File: config.mk
export PLATFORM = ihp-sg13g2
export DESIGN_NAME = uart_rx_os_flat
export DESIGN_NICKNAME = d
export VERILOG_FILES = /design/src/rtl/uart_pkg.sv /design/src/rtl/uart_rx_os_if.sv /design/src/rtl/uart_baud_tick.sv /design/src/rtl/uart_rx_os.sv /design/src/flat_wrapper.sv
export SDC_FILE = /design/constraint.sdc
export NUM_CORES = 1
export LEC_CHECK = 0
export BUFFER_PORTS_ARGS = -buffer_cell sg13g2_buf_4
export CAP_MARGIN = 20
export CORE_MARGIN = 30
export CORE_UTILIZATION = 57
export DETAILED_ROUTE_END_ITERATION = 7
export PLACE_DENSITY_LB_ADDON = 0.2
export SETUP_SLACK_MARGIN = 0.1
export SKIP_LAST_GASP = 1
export SYNTH_ARGS = -nofsm -noshare
export SYNTH_HDL_FRONTEND = slang
export SYNTH_SLANG_ARGS = --single-unit
File: constraint.sdc
create_clock -name clk -period 2.37 [get_ports clk]
set_input_delay 0.3555 -clock clk [delete_from_list [all_inputs] [get_ports clk]]
set_output_delay 0.3555 -clock clk [all_outputs]
set_load 0.01 [all_outputs]
File: src/rtl/uart_pkg.sv
// Shared types and helpers for the oversampling UART receiver.
package uart_pkg;

  typedef enum logic [2:0] {IDLE, START, DATA, STOP, PARITY} rx_state_t;

  localparam int DATA_BITS = 8;

  function automatic int calc_div(input int clk_freq, input int baud_rate, input int ovs);
    return clk_freq / (baud_rate * ovs);
  endfunction

endpackage

File: src/rtl/uart_rx_os_if.sv
// Serial-pin / byte-consumer signal bundle for uart_rx_os.
// perr exists only when UART_RX_PARITY_EN is defined.
interface uart_rx_os_if;
  logic       rx;
  logic [7:0] rxdata;
  logic       done;
  logic       ferr;
  logic       busy;
`ifdef UART_RX_PARITY_EN
  logic       perr;

  modport master (output rx, input rxdata, input done, input ferr, input busy, input perr);
  modport slave  (input rx, output rxdata, output done, output ferr, output busy, output perr);
`else
  modport master (output rx, input rxdata, input done, input ferr, input busy);
  modport slave  (input rx, output rxdata, output done, output ferr, output busy);
`endif
endinterface

File: src/rtl/uart_baud_tick.sv
// Oversample tick divider: counts 0..DIV-1, tick at DIV-1, synchronous restart to 0.
module uart_baud_tick #(
  parameter int DIV = 13
) (
  input  logic clk,
  input  logic rst,
  input  logic restart,
  output logic tick
);

  localparam int W = (DIV > 1) ? $clog2(DIV) : 1;
  localparam logic [W-1:0] LAST = W'(DIV - 1);

  logic [W-1:0] cnt_q, cnt_d;

  always_comb begin
    cnt_d = (restart || cnt_q == LAST) ? '0 : cnt_q + 1'b1;
  end

  always_ff @(posedge clk or posedge rst) begin
    if (rst) cnt_q <= '0;
    else     cnt_q <= cnt_d;
  end

  assign tick = (cnt_q == LAST);

endmodule

File: src/rtl/uart_rx_os.sv
// Oversampling 8N1 UART receiver; define UART_RX_PARITY_EN for an even-parity bit and perr strobe.
// state  | meaning
// IDLE   | waiting for a falling edge on the synchronised line
// START  | counting to mid start bit, rejecting glitches
// DATA   | sampling 8 data bits at bit centres, LSB first
// PARITY | sampling the parity bit (parity build only)
// STOP   | sampling stop bit, issuing done / ferr
module uart_rx_os
  import uart_pkg::*;
#(
  parameter int clk_freq  = 1000000,
  parameter int baud_rate = 9600,
  parameter int OVS       = 8
) (
  input logic         clk,
  input logic         rst,
  uart_rx_os_if.slave bus
);

  localparam int DIV  = calc_div(clk_freq, baud_rate, OVS);
  localparam int OS_W = $clog2(OVS);
  localparam logic [OS_W-1:0] OS_MID  = OS_W'(OVS / 2 - 1);
  localparam logic [OS_W-1:0] OS_LAST = OS_W'(OVS - 1);
  localparam logic [2:0]      BIT_LAST = 3'(DATA_BITS - 1);

  logic rx_meta_q, rx_s_q, rx_p_q;
  logic tick, restart, start_edge;

  rx_state_t           state_q, state_d;
  logic [OS_W-1:0]     os_cnt_q, os_cnt_d;
  logic [2:0]          bit_cnt_q, bit_cnt_d;
  logic [7:0]          shreg_q, shreg_d;
  logic [7:0]          rxdata_q, rxdata_d;
  logic                done_q, done_d;
  logic                ferr_q, ferr_d;
  logic                busy_q, busy_d;
`ifdef UART_RX_PARITY_EN
  logic                par_q, par_d;
  logic                perr_q, perr_d;
  logic                par_bad;
  assign par_bad = ^{shreg_q, par_q};
`endif

  always_ff @(posedge clk or posedge rst) begin
    if (rst) begin
      rx_meta_q <= 1'b1;
      rx_s_q    <= 1'b1;
      rx_p_q    <= 1'b1;
    end else begin
      rx_meta_q <= bus.rx;
      rx_s_q    <= rx_meta_q;
      rx_p_q    <= rx_s_q;
    end
  end

  assign start_edge = rx_p_q & ~rx_s_q;

  uart_baud_tick #(.DIV(DIV)) u_tick (
    .clk     (clk),
    .rst     (rst),
    .restart (restart),
    .tick    (tick)
  );

  always_comb begin
    state_d   = state_q;
    os_cnt_d  = os_cnt_q;
    bit_cnt_d = bit_cnt_q;
    shreg_d   = shreg_q;
    rxdata_d  = rxdata_q;
    done_d    = 1'b0;
    ferr_d    = 1'b0;
    busy_d    = busy_q;
    restart   = 1'b0;
`ifdef UART_RX_PARITY_EN
    par_d     = par_q;
    perr_d    = 1'b0;
`endif
    if (tick && state_q != IDLE) os_cnt_d = (os_cnt_q == OS_LAST) ? '0 : os_cnt_q + 1'b1;

    unique case (state_q)
      IDLE: begin
        // Edge needs rx_p high, so a line held low cannot re-trigger.
        if (start_edge) begin
          state_d  = START;
          os_cnt_d = '0;
          busy_d   = 1'b1;
          restart  = 1'b1;
        end
      end
      START: begin
        if (tick && os_cnt_q == OS_MID) begin
          if (!rx_s_q) begin
            state_d   = DATA;
            os_cnt_d  = '0;
            bit_cnt_d = '0;
          end else begin
            state_d = IDLE;
            busy_d  = 1'b0;
          end
        end
      end
      DATA: begin
        if (tick && os_cnt_q == OS_LAST) begin
          shreg_d   = {rx_s_q, shreg_q[7:1]};
          bit_cnt_d = bit_cnt_q + 3'd1;
`ifdef UART_RX_PARITY_EN
          if (bit_cnt_q == BIT_LAST) state_d = PARITY;
`else
          if (bit_cnt_q == BIT_LAST) state_d = STOP;
`endif
        end
      end
`ifdef UART_RX_PARITY_EN
      PARITY: begin
        if (tick && os_cnt_q == OS_LAST) begin
          par_d   = rx_s_q;
          state_d = STOP;
        end
      end
`endif
      STOP: begin
        if (tick && os_cnt_q == OS_LAST) begin
          state_d = IDLE;
          busy_d  = 1'b0;
`ifdef UART_RX_PARITY_EN
          perr_d = par_bad;
          if (rx_s_q && !par_bad) begin
`else
          if (rx_s_q) begin
`endif
            rxdata_d = shreg_q;
            done_d   = 1'b1;
          end
          if (!rx_s_q) ferr_d = 1'b1;
        end
      end
      default: begin
        state_d = IDLE;
        busy_d  = 1'b0;
      end
    endcase
  end

  always_ff @(posedge clk or posedge rst) begin
    if (rst) begin
      state_q   <= IDLE;
      os_cnt_q  <= '0;
      bit_cnt_q <= '0;
      shreg_q   <= '0;
      rxdata_q  <= '0;
      done_q    <= 1'b0;
      ferr_q    <= 1'b0;
      busy_q    <= 1'b0;
`ifdef UART_RX_PARITY_EN
      par_q     <= 1'b0;
      perr_q    <= 1'b0;
`endif
    end else begin
      state_q   <= state_d;
      os_cnt_q  <= os_cnt_d;
      bit_cnt_q <= bit_cnt_d;
      shreg_q   <= shreg_d;
      rxdata_q  <= rxdata_d;
      done_q    <= done_d;
      ferr_q    <= ferr_d;
      busy_q    <= busy_d;
`ifdef UART_RX_PARITY_EN
      par_q     <= par_d;
      perr_q    <= perr_d;
`endif
    end
  end

  assign bus.rxdata = rxdata_q;
  assign bus.done   = done_q;
  assign bus.ferr   = ferr_q;
  assign bus.busy   = busy_q;
`ifdef UART_RX_PARITY_EN
  assign bus.perr   = perr_q;
`endif

endmodule

File: src/flat_wrapper.sv
// flat-port wrapper written by rule: the top's interface ports become plain ports
module uart_rx_os_flat import uart_pkg::*;
#(
  parameter int clk_freq  = 1000000,
  parameter int baud_rate = 9600,
  parameter int OVS       = 8
)
  (clk, rst, bus_rx, bus_rxdata, bus_done, bus_ferr, bus_busy);
  uart_rx_os_if bus_i ();
  input logic clk;
  input logic rst;
  input wire logic [$bits(bus_i.rx)-1:0] bus_rx;
  output wire logic [$bits(bus_i.rxdata)-1:0] bus_rxdata;
  output wire logic [$bits(bus_i.done)-1:0] bus_done;
  output wire logic [$bits(bus_i.ferr)-1:0] bus_ferr;
  output wire logic [$bits(bus_i.busy)-1:0] bus_busy;
  assign bus_i.rx = bus_rx;
  assign bus_rxdata = bus_i.rxdata;
  assign bus_done = bus_i.done;
  assign bus_ferr = bus_i.ferr;
  assign bus_busy = bus_i.busy;
  uart_rx_os #(.clk_freq(clk_freq), .baud_rate(baud_rate), .OVS(OVS)) u_core (.clk(clk), .rst(rst), .bus(bus_i));
endmodule
File: ihp-sg13g2_excerpts/config.mk
# Some lines of ihp-sg13g2/config.mk
# A value set with ?= is a default, which the design's own settings replace.
export DONT_USE_CELLS += \
sg13g2_lgcp_1 \
sg13g2_sighold \
sg13g2_slgcp_1 \
sg13g2_dfrbp_2
export IO_PLACER_V ?= Metal2
export IO_PLACER_H ?= Metal3
export MIN_ROUTING_LAYER    ?= Metal2
export MAX_ROUTING_LAYER    ?= Metal5
File: ihp-sg13g2_excerpts/tech.lef
# Some lines of ihp-sg13g2/lef/sg13g2_tech.lef
LAYER Metal1
  TYPE ROUTING ;
  DIRECTION HORIZONTAL ;
  PITCH 0.42 ;
  WIDTH 0.16 ;
END Metal1
LAYER Metal2
  TYPE ROUTING ;
  DIRECTION VERTICAL ;
  PITCH 0.48 ;
  WIDTH 0.20 ;
END Metal2
LAYER Metal3
  TYPE ROUTING ;
  DIRECTION HORIZONTAL ;
  PITCH 0.42 ;
  WIDTH 0.20 ;
END Metal3
LAYER Metal4
  TYPE ROUTING ;
  DIRECTION VERTICAL ;
  PITCH 0.48 ;
  WIDTH 0.20 ;
END Metal4
LAYER Metal5
  TYPE ROUTING ;
  DIRECTION HORIZONTAL ;
  PITCH 0.42 ;
  WIDTH 0.20 ;
END Metal5
# Some lines of ihp-sg13g2/lef/sg13g2_stdcell.lef
SITE CoreSite
  CLASS CORE ;
  SIZE 0.48 BY 3.78 ;
END CoreSite
File: ihp-sg13g2_excerpts/setRC.tcl
# Some lines of ihp-sg13g2/setRC.tcl
# kohm/um and pF/um, for estimates until the routed wires are extracted.
set_layer_rc -layer Metal2 -resistance 2.53519E-03 -capacitance 1.69121E-04
set_layer_rc -layer Metal3 -resistance 1.54329E-03 -capacitance 1.82832E-04
set_layer_rc -layer Metal4 -resistance 6.31424E-04 -capacitance 1.66454E-04
set_layer_rc -layer Metal5 -resistance 6.84051E-04 -capacitance 8.57431E-05
set_wire_rc -signal -resistance 2.07259E-03 -capacitance 1.73072E-04
set_wire_rc -clock -resistance 2.48603E-03 -capacitance 1.44812E-04
File: ihp-sg13g2_excerpts/cells.lib
/* Parts of the Liberty data used for synthesis and timing (excerpt, values as in the source).
   Cells: for some kinds of gate, the type with the most instances after synthesis (run 1). It also
   covers part of the worst setup path after layout (run 1). Some of that path's arcs have their
   delay table, with only the index points near the path's slews and loads. Where several tables fit
   an arc's edges, the slowest sets its delay; tables that set no delay on this path are left out.
   The other tables are samples, cut to their first index points. Everything else is left out. */
/* ihp-sg13g2/lib/sg13g2_stdcell_typ_1p20V_25C.lib */
library (sg13g2_stdcell_typ_1p20V_25C) {
  delay_model : table_lookup;
  capacitive_load_unit (1,pf);
  leakage_power_unit : "1pW";
  time_unit : "1ns";
  voltage_unit : "1V";
  nom_temperature : 25;
  nom_voltage : 1.2;
  operating_conditions (sg13g2_stdcell_typ_1p20V_25C) {
    process : 1;
    temperature : 25;
    voltage : 1.2;
  }
  power_lut_template (POWER_7x7ds1) {
    variable_1 : input_transition_time;
    variable_2 : total_output_net_capacitance;
  }
  lu_table_template (TIMING_DELAY_7x7ds1) {
    variable_1 : input_net_transition;
    variable_2 : total_output_net_capacitance;
  }
  power_lut_template (passive_POWER_7x1ds1) {
    variable_1 : input_transition_time;
  }
  cell (sg13g2_buf_1) {
    area : 7.2576;
    pin (X) {
      direction : "output";
      function : "A";
      timing () {
        related_pin : "A";
        timing_sense : positive_unate;
        timing_type : combinational;
        cell_fall (TIMING_DELAY_7x7ds1) {
          index_1 ("0.174, 0.3294, 0.6408");
          index_2 ("0.039, 0.0648");
          values ( \
            "0.198522, 0.256115", \
            "0.229552, 0.287209", \
            "0.27227, 0.32979" \
          );
        }
      }
    }
    pin (A) {
      direction : "input";
      capacitance : 0.00226339;
      rise_capacitance : 0.00229273;
      fall_capacitance : 0.00223405;
    }
  }
  cell (sg13g2_dfrbpq_1) {
    area : 48.9888;
    cell_leakage_power : 510.516;
    pin (Q) {
      direction : "output";
      function : "IQ";
    }
    pin (CLK) {
      direction : "input";
      capacitance : 0.00276968;
      rise_capacitance : 0.00296935;
      fall_capacitance : 0.00253673;
      internal_power () {
        rise_power (passive_POWER_7x1ds1) {
          index_1 ("0.0186, 0.0966, 0.174");
          values ( \
            "0.0110468, 0.0106605, 0.0106869" \
          );
        }
      }
    }
    pin (D) {
      direction : "input";
      capacitance : 0.00141962;
      rise_capacitance : 0.00140953;
      fall_capacitance : 0.00142972;
    }
    pin (RESET_B) {
      direction : "input";
      capacitance : 0.00508666;
      rise_capacitance : 0.00509659;
      fall_capacitance : 0.00507838;
    }
    ff (IQ,IQN) {
      clear : "RESET_B'";
      clocked_on : "CLK";
      next_state : "D";
    }
  }
  cell (sg13g2_mux2_1) {
    area : 18.144;
    cell_leakage_power : 246.339;
    pin (X) {
      direction : "output";
      function : "(!S*A0)+(S*A1)";
      timing () {
        related_pin : "S";
        timing_sense : negative_unate;
        timing_type : combinational;
        when : "(A0 * !A1)";
        cell_rise (TIMING_DELAY_7x7ds1) {
          index_1 ("0.0966, 0.174");
          index_2 ("0.001, 0.0234");
          values ( \
            "0.148863, 0.218209", \
            "0.169573, 0.238893" \
          );
        }
      }
      internal_power () {
        related_pin : "S";
        rise_power (POWER_7x7ds1) {
          index_1 ("0.0186, 0.0966, 0.174");
          index_2 ("0.001, 0.0234, 0.039");
          values ( \
            "0.00907677, 0.00945737, 0.00948487", \
            "0.00898543, 0.00934673, 0.00940513", \
            "0.00895423, 0.00924473, 0.00930633" \
          );
        }
      }
    }
    pin (A0) {
      direction : "input";
      capacitance : 0.00278055;
      rise_capacitance : 0.00282301;
      fall_capacitance : 0.00273808;
    }
    pin (A1) {
      direction : "input";
      capacitance : 0.00288461;
      rise_capacitance : 0.0029269;
      fall_capacitance : 0.00284232;
    }
    pin (S) {
      direction : "input";
      capacitance : 0.00505031;
      rise_capacitance : 0.00509659;
      fall_capacitance : 0.00500403;
    }
  }
  cell (sg13g2_nor2_1) {
    area : 7.2576;
    cell_leakage_power : 82.9235;
    pin (Y) {
      direction : "output";
      function : "!(A+B)";
    }
    pin (A) {
      direction : "input";
      capacitance : 0.00304068;
      rise_capacitance : 0.00301218;
      fall_capacitance : 0.00306918;
    }
    pin (B) {
      direction : "input";
      capacitance : 0.00291906;
      rise_capacitance : 0.00299277;
      fall_capacitance : 0.00284534;
    }
  }
  cell (sg13g2_nor3_2) {
    area : 16.3296;
    pin (Y) {
      direction : "output";
      function : "!(A+B+C)";
      timing () {
        related_pin : "B";
        timing_sense : negative_unate;
        timing_type : combinational;
        cell_rise (TIMING_DELAY_7x7ds1) {
          index_1 ("0.0186, 0.0966");
          index_2 ("0.001, 0.0468, 0.078");
          values ( \
            "0.0646975, 0.269395, 0.406645", \
            "0.0892436, 0.298488, 0.43628" \
          );
        }
      }
    }
    pin (A) {
      direction : "input";
      capacitance : 0.00575969;
      rise_capacitance : 0.00569391;
      fall_capacitance : 0.00582547;
    }
    pin (B) {
      direction : "input";
      capacitance : 0.0057518;
      rise_capacitance : 0.00575015;
      fall_capacitance : 0.00575344;
    }
    pin (C) {
      direction : "input";
      capacitance : 0.00557185;
      rise_capacitance : 0.00574315;
      fall_capacitance : 0.00540054;
    }
  }
  cell (sg13g2_or2_2) {
    area : 10.8864;
    pin (X) {
      direction : "output";
      function : "(A+B)";
      timing () {
        related_pin : "B";
        timing_sense : positive_unate;
        timing_type : combinational;
        cell_fall (TIMING_DELAY_7x7ds1) {
          index_1 ("0.0966, 0.174");
          index_2 ("0.001, 0.0468");
          values ( \
            "0.148559, 0.22736", \
            "0.176515, 0.256731" \
          );
        }
      }
    }
    pin (A) {
      direction : "input";
      capacitance : 0.00245609;
      rise_capacitance : 0.00244437;
      fall_capacitance : 0.00246782;
    }
    pin (B) {
      direction : "input";
      capacitance : 0.00228363;
      rise_capacitance : 0.00233603;
      fall_capacitance : 0.00223122;
    }
  }
}
======== Yosys cells after proc, flatten, opt, wreduce, memory -nomap -nowiden ========
Index checks and enable logic that the tools add are counted.
storage, ports and cells
  register bits ........................... 35
  bits in latches ......................... 0
  RAM bits ................................ 0
  bits in read-only memories .............. 0
  input port bits ......................... 3
  output and inout port bits .............. 11
  logic and storage cells ................. 75
  memories ................................ 0
cells by class
  add/subtract/negate cells ............... 3
  $mul .................................... 0
  divide/modulo/power cells ............... 0
  magnitude comparators ................... 0
  equality and inequality tests ........... 14
  shifts and indexed selects .............. 0
  muxes and demuxes ....................... 31
  bitwise logic cells ..................... 3
  reductions and logical operators ........ 12
operators with widths
  operator               number
  $mux W3                13
  $mux W1                12
  $ne A2 B1 Y1 const B   6
  $pmux W3 S2            2
  $pmux W3 S4            1
  $reduce_and A5 Y1      2
  $eq A3 B2 Y1 const B   3
  $add A3 B1 Y3 const B  2
  $eq A3 B3 Y1 const B   2
  $add A4 B1 Y4 const B  1
  $eq A4 B4 Y1 const B   1
  $mux W4                1
  $pmux W1 S4            1
  $reduce_and A4 Y1      1
  $eq A3 B1 Y1 const B   1
  $logic_and A1 B1 Y1    3
  $logic_not A3 Y1       1
  $reduce_and A3 Y1      1
  $reduce_bool A3 Y1     1
  $mux W2                1
  $ne A2 B2 Y1 const B   1
  $not A1 Y1             2
  $reduce_and A2 Y1      1
  $reduce_bool A2 Y1     1
  2 further kinds        2

======== Longest topological paths before layout ========
Gate-level depths: netlist (run 1).
  depth in word-level cells ............... 6
  mapped depth ............................ 6
  depth with buffers taken out ............ 4

======== By module ========
From an unflattened synthesis (run 1), not the netlist that was laid out.
second synthesis, totals
  cell total of the unflattened synthesis .. 135
  area, all modules ....................... 2750.6 µm²
modules (own cells, without submodules)
  module          times used  cells each  area an instance (µm²)  sequential area each (µm²)
  uart_rx_os      1           111         2360.5                  1469.7
  uart_baud_tick  1           24          390.1                   196.0

======== Worst setup path before layout (run 1) ========
No wires, ideal clock.
  kind .................................... flip-flop to flip-flop
  start ................................... register u_core.u_tick.cnt_q[0]
  end ..................................... register u_core.rxdata_q[0], in the netlist u_core.bus.rxdata[0]
  library setup time ...................... 118 ps
  arrival time ............................ 960 ps
  data required time ...................... 2252 ps
  slack ................................... 1292 ps
  cell stages (with the launch flop) ...... 6
  path buffers ............................ 1
  clock period less this slack ............ 1078 ps
  cells stage by stage .................... dfrbpq_1 -> or2_2 -> nor3_2 -> nand4_1 -> buf_4 -> mux2_1
between the ends
  cells in the longest elaborated chain, start to end .. 3
RTL lines
  what                         line                  text
  start: declaration           uart_baud_tick.sv:14  logic [W-1:0] cnt_q, cnt_d;
  start signal: assignment     uart_baud_tick.sv:22  else cnt_q <= cnt_d;
  $eq A4 B4 Y1                 uart_baud_tick.sv:25  assign tick = (cnt_q == LAST);
  $logic_and A1 B1 Y1          uart_rx_os.sv:123     if (tick && os_cnt_q == OS_LAST) begin
  $reduce_and A3 Y1 (no line)  n/a
  end signal: assignment       uart_rx_os.sv:164     rxdata_q <= rxdata_d;
  end: declaration             uart_rx_os.sv:33      logic [7:0] rxdata_q, rxdata_d;
Every way passes these cells.
A chain may end at the register's enable or synchronous reset.

======== Final worst setup path (run 1) ========
  start ................................... register u_core.u_tick.cnt_q[0]
  end ..................................... register u_core.rxdata_q[5], in the netlist u_core.bus.rxdata[5]
The elaborated chain is that of the path after synthesis.

======== The excerpt's cells in the synthesized netlist (run 1) ========
instances and area
  library cell                   number  total area (µm²)
  dfrbpq_1                       34      1665.6
  mux2_1                         15      272.2
  nor2_1                         13      94.3
  nor3_2                         1       16.3
  or2_2                          1       10.9
  buf_1                          1       7.3
  types not in the excerpt (21)  73      678.5
  total                          138     2745.1

======== Worst setup path after layout (run 1), arc by arc ========
With extracted wires. A load is pins plus wire; the timer also models wire resistance, so a delay can differ from the table's value at that load.
launch
  kind .................................... flip-flop to flip-flop
  clock arrival at the launching flip-flop .. 0.2416 ns
arcs
  library cell  pins      edges         input wire delay (ns)  slew at the input (ns)  fanout  output load (pF)  arc delay (ns)
  dfrbpq_1      CLK to Q  rise to fall  0.0000                 0.0542                  8       0.0307            0.2425
  or2_2         B to X    fall to fall  0.0002                 0.0997                  4       0.0174            0.1778
  nor3_2        B to Y    fall to rise  0.0001                 0.0532                  2       0.0131            0.1300
  nand4_1       C to Y    rise to fall  0.0002                 0.1196                  3       0.0197            0.2642
  buf_1         A to X    fall to fall  0.0004                 0.2488                  7       0.0445            0.2255
  mux2_1        S to X    fall to rise  0.0006                 0.1439                  1       0.0054            0.1750
at the end point
  arrival time ............................ 1.4582 ns
  data required time ...................... 2.4964 ns
  slack ................................... 1.0382 ns

==> results of run 1 <==
cell usage after synthesis, drive strengths merged:
| cell type | count |
|---|---|
| a21o | 1 |
| inv | 10 |
| a221oi | 1 |
| nand3 | 2 |
| nand2 | 7 |
| nand3b | 1 |
| or2 | 3 |
| nand4 | 6 |
| xnor2 | 3 |
| buf | 5 |
| nor3 | 2 |
| xor2 | 1 |
| a21oi | 6 |
| nor2 | 13 |
| nor4 | 2 |
| mux2 | 15 |
| nand2b | 5 |
| and2 | 4 |
| and3 | 2 |
| o21ai | 10 |
| a22oi | 2 |
| dfrbpq | 34 |
| nor2b | 3 |
power breakdown:
part           total (mW)  switching [mW]  internal (mW)
registers           0.907          0.0484          0.858
clock network       0.212           0.130         0.0821
logic               0.171          0.0926         0.0785
layout make-up:
class                   count  area, um2  share of cell area (%)
flip-flops and latches     34       1670                    54.1
inverters                  10       54.4                    1.77
multi-input cells          89        976                    31.7
repair buffers             24        270                    8.78
clock inverters             6       32.7                    1.06
clock buffers               9       81.6                    2.65
through the flow:
step | hold slack (ns) | power (mW) | cell area, um2 | worst slack, ns | instances
after floorplan | 0.184 | 1.04 | 2750 | 1.22 | 138
after global placement | 0.192 | 1.08 | 2970 | 1.06 | 157
after detailed placement | 0.188 | 1.09 | 2970 | 1.04 | 157
after CTS | 0.210 | 1.30 | 3080 | 1.02 | 172
after global routing | 0.188 | 1.35 | 3080 | 0.930 | 172
final | 0.204 | 1.29 | 3080 | 1.04 | 172
worst max path at each step:
stage / to / slack [ns] / depth (start not counted)
after global placement: u_core.bus.ferr$_DFF_PP0_ / 1.06 / 5
after global routing: u_core.bus.rxdata[5]$_DFFE_PP0P_ / 0.93 / 5
after floorplan: u_core.bit_cnt_q[0]$_DFFE_PP0P_ / 1.22 / 1
after CTS: u_core.bus.rxdata[5]$_DFFE_PP0P_ / 1.02 / 5
after detailed placement: u_core.bus.ferr$_DFF_PP0_ / 1.04 / 5
final: u_core.bus.rxdata[5]$_DFFE_PP0P_ / 1.04 / 5
cells by family after synthesis:
kind of cell / after synthesis / share of synthesized area, %
xor gates and xnor gates: 4 / 2.12
AOI/OAI and AO/OA: 20 / 7.07
and+or+nand+nor: 50 / 16.5
muxes: 15 / 9.91
DFF: 34 / 60.7
buffers and inverters: 15 / 3.77
routing by layer:
| layer | up-vias | part of all wire (%) | routed length (um) | global-route usage [%] |
|---|---|---|---|---|
| Metal1 | 566 | - | - | - |
| Metal3 | 22 | 43 | 1740 | 5.67 |
| Metal4 | 0 | 2.1 | 86 | 0.0569 |
| Metal5 | - | 0 | 0 | 0 |
| Metal2 | 453 | 55 | 2230 | 9.45 |
worst max-delay path, stage by stage, from the launching register on:
cell and delay, ns:
sg13g2_dfrbpq_1 0.24, sg13g2_or2_2 0.18, sg13g2_nor3_2 0.13, sg13g2_nand4_1 0.26, sg13g2_buf_1 0.23, sg13g2_mux2_1 0.17
cell usage in the layout, fill, tap and decap left out, types with 2 or more instances in the layout:
master / instances
sg13g2_nor2b_1: 3
sg13g2_buf_4: 13
sg13g2_buf_1: 10
sg13g2_buf_2: 10
sg13g2_nor2_1: 13
sg13g2_inv_1: 16
sg13g2_nand2_1: 7
sg13g2_nor4_1: 2
sg13g2_xnor2_1: 3
sg13g2_and3_1: 2
sg13g2_a21oi_1: 6
sg13g2_or2_1: 2
sg13g2_and2_1: 4
sg13g2_nand2b_1: 5
sg13g2_a22oi_1: 2
sg13g2_nand3_1: 2
sg13g2_dfrbpq_1: 34
sg13g2_mux2_1: 15
sg13g2_o21ai_1: 10
sg13g2_nand4_1: 6
sequential cells by signal, summed over array words and instances, names as in the netlist:
signal	cells
u_core.bus.ferr	1
u_core.bus.busy	1
u_core.bus.done	1
u_core.state_q	2
u_core.bit_cnt_q	3
u_core.shreg_q	8
u_core.u_tick.cnt_q	4
u_core.rx_s_q	1
u_core.rx_meta_q	1
u_core.bus.rxdata	8
u_core.rx_p_q	1
u_core.os_cnt_q	3
==> impl_metrics.tcl, run 1 <==
set metrics [dict create \
    holdPathEnd "u_core.rx_s_q$_DFF_PP1_" \
    finalSetupViolations 0 \
    io_pins 14 \
    cts.path.max_buffers 2 \
    crit_arrival_ns 1.46 \
    final_antenna_net_count 0 \
    max_slew.worst_pin.slew_ns 0.349 \
    io_buffer_count 13 \
    postSynthNetCount 141 \
    groute.usage.overall_pct 3.68 \
    hold_path_startpoint "u_core.rx_meta_q$_DFF_PP1_" \
    syn_inst 138 \
    fillers 231 \
    detail_route.wirelength_mm 4.06 \
    reg2reg_setup_slack_ns 1.04 \
    tritoncts_clock_tree "done" \
    cts.sink_count 34 \
    r2r_cells 5 \
    timing.rr.start "u_core.u_tick.cnt_q[0]$_DFF_PP0_" \
    die_area_um2 16700 \
    power_per_cell_area_nw_per_um2 419 \
    post_route_cells_drive_above_1_share_pct 14.5 \
    timing.final.crit_share_pct 56.2 \
    maxCapViolCount 0 \
    power.ir.vdd_worst_v 0.00276 \
    mean_number_of_vias_per_cell 6.05 \
    timing.critical_path.fanout_max 8 \
    worstPathRequired_ns 2.50 \
    drt-wirelength-per-cell_um 23.6 \
    routabilityCongestion 0.479 \
    place_hpwl_mm 3.09 \
    finish.net_count 171 \
    worst_setup_path_end_kind "register" \
    synth.ff_latch_count 34 \
    synthDistinctLibCells 27 \
    post-route-util_pct 65.5 \
    first_global_vias 1075 \
    clock_skew_ns 0.0101 \
    fp-row-count 18 \
    timing.setup.critical_path_class "reg -> reg" \
    yosysWarnings 1 \
    p_leak_nw 118 \
    cts.reportedPaths.clkPinSlew_ns 0.05 \
    die_w_um 129 \
    htree_num_levels 3 \
    core-area_um2 4700 \
    layout_min_cycle_time_ns 1.33 \
    final-hold-violation-count 0 \
    initial_core_utilization_pct 58.4 \
    status "complete, no violations" \
    tns_ns 0 \
    post_synth_main_area_contributors "sg13g2_dfrbpq_1 (61%), sg13g2_mux2_1 (9.9%), sg13g2_nor2_1 (3.4%)" \
    syn-cell-area_um2 2750 \
    worstSetupStartpointType "register" \
    synth_top_cell_area_share_pct 60.7 \
    unrepaired_setup_endpoints_after_global_routing "false" \
    worst_hold_path_stage_count 0 \
    clockRootBuffer "sg13g2_buf_2" \
    grt_pass1_wl_mm 6.43 \
    synth_area_leader_cell "sg13g2_dfrbpq_1" \
    vias 1041 \
    maxSlewHeadroom_pct 86.1 \
    post_cts_resized 0 \
    number_of_max_fanout_violations_in_the_final_report 0 \
    cts_hold_buffers 0 \
    die_height_um 129 \
    cts_made_buffers 9 \
    worstHoldPathType "reg -> reg" \
    rr_endpoint "u_core.bus.rxdata[5]$_DFFE_PP0P_" \
    grt_antenna_before_repair 0 \
    seq_area_frac_synth_pct 60.7 \
    synthToLayoutAreaGrowth_pct 12.2 \
    well_tap_cell_count 0 \
    grt.overflow.total 0 \
    max_clock_freq_mhz 751 \
    cts.repair_timing.setup_buffer_count 0 \
    1st_iter_drt_viols 37 \
    grt_start_max_net_pins 9 \
    detail_route.first_pass.iterations 4 \
    post_synth.cell_area_avg_um2 19.9 \
    num_antenna_cells 0 \
    slew_violations 0 \
    drc_violation_count_after_routing 0 \
    worstSkewPairLatency_ns 0.25 \
    critical_path.startpoint "u_core.u_tick.cnt_q[0]$_DFF_PP0_" \
]
Note: power is estimated with default switching activity, not from simulation.
==> run 2, diff against run 1 <==
- clock period: 2.37 -> 1.31 ns (I/O delays scaled with it)
==> run 2 against run 1 <==
- design area increased by 1.5%
- combinational power increased by 83%
- non-clock buffer count increased by 3
- total power increased by 81%
- clock power increased by 79%
- flip-flop and latch count unchanged
- register-to-register slack got worse by 0.87 ns
- die area unchanged
- core utilization increased by 0.96 points
- largest power group unchanged
==> impl_metrics.tcl, run 2 (synthesized netlist as in run 1, its figures left out) <==
set metrics [dict create \
    status "complete, no violations" \
    1st_iter_drt_viols 51 \
    place_hpwl_mm 3.14 \
    grt_start_max_net_pins 9 \
    timing.critical_path.fanout_max 8 \
    cts_made_buffers 9 \
    tns_ns 0 \
    die_w_um 129 \
    finalWorstSetupSlack_ns 0.172 \
    drc_violation_count_after_routing 0 \
    routabilityCongestion 0.478 \
    post_route_cells_drive_above_1_share_pct 16.6 \
    dp.cells 160 \
    num_antenna_cells 0 \
    finish.net_count 174 \
    clockRootBuffer "sg13g2_buf_2" \
    max_clock_freq_mhz 879 \
    drt-wirelength-per-cell_um 23.5 \
    post_cts_resized 0 \
    worstSkewPairLatency_ns 0.24 \
    grt_pass1_wl_mm 6.72 \
    die_height_um 129 \
    maxCapViolCount 0 \
    timing.setup.critical_path_class "reg -> reg" \
    maxSlewHeadroom_pct 84.8 \
    post-route-util_pct 66.5 \
    cts.path.max_buffers 2 \
    io_buffer_count 13 \
    power_mw 2.34 \
    core-area_um2 4700 \
    mean_number_of_vias_per_cell 6.10 \
    tritoncts_clock_tree "done" \
    stdcell_count 175 \
    well_tap_cell_count 0 \
    share_clk_of_total_power_pct 16.2 \
    worstSetupStartpointType "register" \
    worst_setup_path_end_kind "register" \
    net-switching-power_mw 0.493 \
    io_pins 14 \
    initial_core_utilization_pct 58.4 \
    internal_power_mw 1.85 \
    worstHoldPathType "in -> reg" \
    grt.overflow.total 0 \
    cts_hold_buffers 0 \
    pwr-share-seq_pct 70.4 \
    slew_violations 0 \
    vias 1067 \
    cts.reportedPaths.clkPinSlew_ns 0.06 \
    htree_num_levels 3 \
    power_switching_share_pct 21.1 \
    final_antenna_net_count 0 \
    timing.final.crit_share_pct 86.8 \
    fp-row-count 18 \
    layout_min_cycle_time_ns 1.14 \
    unrepaired_setup_endpoints_after_global_routing "false" \
    number_of_max_fanout_violations_in_the_final_report 0 \
    crit_arrival_ns 1.22 \
    final-hold-violation-count 0 \
    synthToLayoutAreaGrowth_pct 13.9 \
    max_slew.worst_pin.slew_ns 0.380 \
    worstPathRequired_ns 1.39 \
    die_area_um2 16700 \
    detail_route.first_pass.iterations 4 \
    grt_antenna_before_repair 0 \
    place_worst_setup_slack_ns 0.173 \
    first_global_vias 1080 \
    p_leak_nw 116 \
    power_per_cell_area_nw_per_um2 748 \
    power.ir.vdd_worst_v 0.00350 \
    most_frequent_standard_cell_in_the_layout_excluding_fill_and_tap_cells "sg13g2_dfrbpq_1" \
    pwr-share-comb_pct 13.4 \
    detail_route.wirelength_mm 4.12 \
    finalSetupViolations 0 \
    cts.repair_timing.setup_buffer_count 0 \
    clock_skew_ns 0.0113 \
    cts.sink_count 34 \
    most-common-layout-cells "sg13g2_dfrbpq_1 (34), sg13g2_inv_1 (16), sg13g2_mux2_1 (15)" \
    groute.usage.overall_pct 3.71 \
]
==> run 2: worst paths after layout <==
check                                            startpoint  depth (start not counted)  slack [ns]                               end
min reg2reg                      u_core.rx_meta_q$_DFF_PP1_                          0        0.20           u_core.rx_s_q$_DFF_PP1_
min                                                  bus_rx                          2        0.08        u_core.rx_meta_q$_DFF_PP1_
max in group asynchronous                               rst                          4        0.71  u_core.bus.rxdata[0]$_DFFE_PP0P_
min in group asynchronous                               rst                          2        0.29      u_core.os_cnt_q[0]$_DFF_PP0_
max                        u_core.u_tick.cnt_q[1]$_DFF_PP0_                          5        0.17      u_core.os_cnt_q[2]$_DFF_PP0_
max reg2reg                u_core.u_tick.cnt_q[1]$_DFF_PP0_                          5        0.17      u_core.os_cnt_q[2]$_DFF_PP0_
==> run 2: final cells by class <==
cell class | count | area [um2]
inverter | 10 | 54.4
multi-input combinational | 89 | 991
clock inverter | 6 | 32.7
sequential | 34 | 1670
clock buffer | 9 | 81.6
timing repair buffer | 27 | 301
fill | 223 | 1580
==> run 2: per-stage QoR <==
| stage | hold slack [ns] | area, um2 |
|---|---|---|
| 6_report | 0.0835 | 3130 |
| 5_1_grt | 0.0570 | 3130 |
| 4_1_cts | 0.0704 | 3100 |
| 3_5_place_dp | 0.186 | 2990 |
| 3_3_place_gp | 0.191 | 2990 |
| 2_1_floorplan | 0.184 | 2750 |
==> run 2: critical path, stage by stage (launching register included) <==
cell and delay [ns]:
sg13g2_dfrbpq_1 0.24, sg13g2_or2_2 0.19, sg13g2_nor3_2 0.10, sg13g2_buf_1 0.19
sg13g2_o21ai_1 0.08, sg13g2_a221oi_1 0.18
==> run 2: metal layers <==
layer / GRT usage [%] / share of wire [%] / wire length [um] / vias up
Metal1: - / - / - / 573
Metal4: 0 / 1.4 / 59 / 0
Metal3: 5.56 / 43 / 1780 / 17
Metal2: 9.79 / 55 / 2280 / 477
Metal5: 0 / 0 / 0 / -
==> run 2: power by group through the flow <==
stage | registers, mW | clock network (mW) | logic, mW
floorplan | 1.64 | 0 | 0.245
global placement | 1.66 | 0 | 0.295
detailed placement | 1.67 | 0 | 0.306
CTS | 1.64 | 0.391 | 0.309
global route | 1.66 | 0.430 | 0.355
finish | 1.65 | 0.379 | 0.313
==> run 3, diff against run 2 <==
==> constraint.sdc (replaced) <==
create_clock -name clk -period 1.31 [get_ports clk]
set_input_delay 0.3275 -clock clk [delete_from_list [all_inputs] [get_ports clk]]
set_output_delay 0.3275 -clock clk [all_outputs]
set_load 0.01 [all_outputs]
==> run 3 against run 2 <==
- routed wire length is 3.2% lower
- die area stayed put
- cell count stayed put
- highest routed layer unchanged
- total power is 0.10% lower
- register-to-register slack better by 0.04 ns
- design area is 0.12% higher
- flip-flop and latch count stayed put
- sequential power hardly changed
- first-iteration DRC count is 24% lower
- via count is 3.1% lower
- worst hold slack better by 0.12 ns
==> impl_metrics.tcl, run 3 (synthesized netlist as in run 1, its figures left out) <==
set metrics [dict create \
    routabilityCongestion 0.479 \
    reg2reg_setup_slack_ns 0.21 \
    cts_made_buffers 9 \
    cts.sink_count 34 \
    cts_hold_buffers 0 \
    worstHoldPathType "reg -> reg" \
    place_hpwl_mm 3.05 \
    holdPathEnd "u_core.rx_s_q$_DFF_PP1_" \
    r2r_cells 5 \
    timing.rr.start "u_core.u_tick.cnt_q[0]$_DFF_PP0_" \
    power.ir.vdd_worst_v 0.00385 \
    crit_arrival_ns 1.19 \
    worstPathRequired_ns 1.40 \
    maxCapViolCount 0 \
    well_tap_cell_count 0 \
    finish.net_count 174 \
    htree_num_levels 3 \
    crit_path_top_delay_cell "sg13g2_dfrbpq_1" \
    grt.overflow.total 0 \
    mean_number_of_vias_per_cell 5.91 \
    post_route_cells_drive_above_1_share_pct 16.0 \
    die_height_um 129 \
    max_slew.worst_pin.slew_ns 0.391 \
    cp_cell_sequence "or2_2 > nor3_2 > buf_1 > o21ai_1 > a221oi_1" \
    timing.setup.critical_path_class "reg -> reg" \
    worstSkewPairLatency_ns 0.24 \
    groute.usage.overall_pct 3.60 \
    tns_ns 0 \
    io_buffer_count 13 \
    final_antenna_net_count 0 \
    slew_violations 0 \
    die_area_um2 16700 \
    initial_core_utilization_pct 58.4 \
    worst_setup_path_end_kind "register" \
    path_buf_inv 1 \
    synthToLayoutAreaGrowth_pct 14.0 \
    routed-wl-metal4_um 108 \
    finalSetupViolations 0 \
    clock_skew_ns 0.00964 \
    unrepaired_setup_endpoints_after_global_routing "false" \
    wl_metal2_mm 2.17 \
    cpLargestDelayFamily "simple AND/OR/NAND/NOR gates" \
    timing.critical_path.fanout_max 8 \
    crit_path_max_incr_delay_ns 0.24 \
    grt_start_max_net_pins 9 \
    cts.path.max_buffers 2 \
    final-hold-violation-count 0 \
    tritoncts_clock_tree "done" \
    most_frequent_standard_cell_in_the_layout_excluding_fill_and_tap_cells "sg13g2_dfrbpq_1" \
    timing.final.crit_share_pct 84.1 \
    grt_pass1_wl_mm 6.40 \
    detail_route.wirelength_mm 3.99 \
    worst_hold_path_stage_count 0 \
    drt-wirelength-per-cell_um 22.8 \
    post-route-util_pct 66.6 \
    worstSetupStartpointType "register" \
    io_pins 14 \
    1st_iter_drt_viols 39 \
    p_leak_nw 117 \
    metal3_wirelength_mm 1.72 \
    detailed_place.area_um2 3000 \
    num_antenna_cells 0 \
    fp-row-count 18 \
    drc_violation_count_after_routing 0 \
    fin_area_um2 3130 \
    die_w_um 129 \
    first_global_vias 1045 \
    core-area_um2 4700 \
    most-common-layout-cells "sg13g2_dfrbpq_1 (34), sg13g2_inv_1 (16), sg13g2_mux2_1 (15)" \
    number_of_max_fanout_violations_in_the_final_report 0 \
    clockRootBuffer "sg13g2_buf_2" \
    vias 1034 \
    maxSlewHeadroom_pct 84.4 \
    max_clock_freq_mhz 907 \
    power_per_cell_area_nw_per_um2 746 \
    layout_min_cycle_time_ns 1.10 \
    status "complete, no violations" \
    rr_endpoint "u_core.os_cnt_q[2]$_DFF_PP0_" \
    cts.reportedPaths.clkPinSlew_ns 0.06 \
    detail_route.first_pass.iterations 4 \
    grt_antenna_before_repair 0 \
    hold_path_startpoint "u_core.rx_meta_q$_DFF_PP1_" \
]
-- run 3: through the flow --
step	worst slack [ns]	hold slack (ns)	power, mW	cells
after global placement	0.227	0.191	1.96	160
after floorplan	0.185	0.184	1.89	138
after CTS	0.148	0.197	2.34	175
after detailed placement	0.181	0.186	1.97	160
after global routing	0.107	0.187	2.44	175
final	0.208	0.204	2.34	175
-- run 3: worst register-to-register path, delay by kind of cell, from the launching register on --
family          cells  stage delay, ns
simple gates        2            0.28
compound gates      2            0.25
buf+inv             1            0.18
flops               1            0.24
-- run 3: worst max path at each step --
stage,to,cells past startpoint,start
floorplan,u_core.bit_cnt_q[0]$_DFFE_PP0P_,1,rst
global placement,u_core.bus.rxdata[6]$_DFFE_PP0P_,5,u_core.u_tick.cnt_q[0]$_DFF_PP0_
detailed placement,u_core.bus.rxdata[7]$_DFFE_PP0P_,5,u_core.u_tick.cnt_q[2]$_DFF_PP0_
CTS,u_core.bus.rxdata[7]$_DFFE_PP0P_,5,u_core.u_tick.cnt_q[2]$_DFF_PP0_
global route,u_core.bit_cnt_q[2]$_DFFE_PP0P_,5,u_core.u_tick.cnt_q[0]$_DFF_PP0_
finish,u_core.os_cnt_q[2]$_DFF_PP0_,5,u_core.u_tick.cnt_q[0]$_DFF_PP0_
-- run 3: timing repair --
item	in CTS	in global routing
endpoints found under the hold margin	0	0
gates resized for setup	0	4
setup buffers	0	0
setup endpoints to repair	0	9
-- run 3: cell type report --
class,instances,area (um2)
sequential,34,1670
fill,225,1570
multi-input combinational,89,980
timing repair buffer,27,316
clock buffer,9,81.6
inverter,10,54.4
clock inverter,6,32.7
-- run 3: power by group --
group	total, mW	switching, mW	internal, mW
logic	0.311	0.165	0.146
registers	1.65	0.0943	1.55
clock network	0.377	0.229	0.149
total	2.34	0.488	1.85
-- run 3: layer usage --
layer / share of wire [%] / up-vias / GRT usage (%)
Metal1: - / 568 / -
Metal2: 54 / 452 / 9.20
Metal3: 43 / 14 / 5.43
Metal4: 2.7 / 0 / 0.228
Metal5: 0 / - / 0
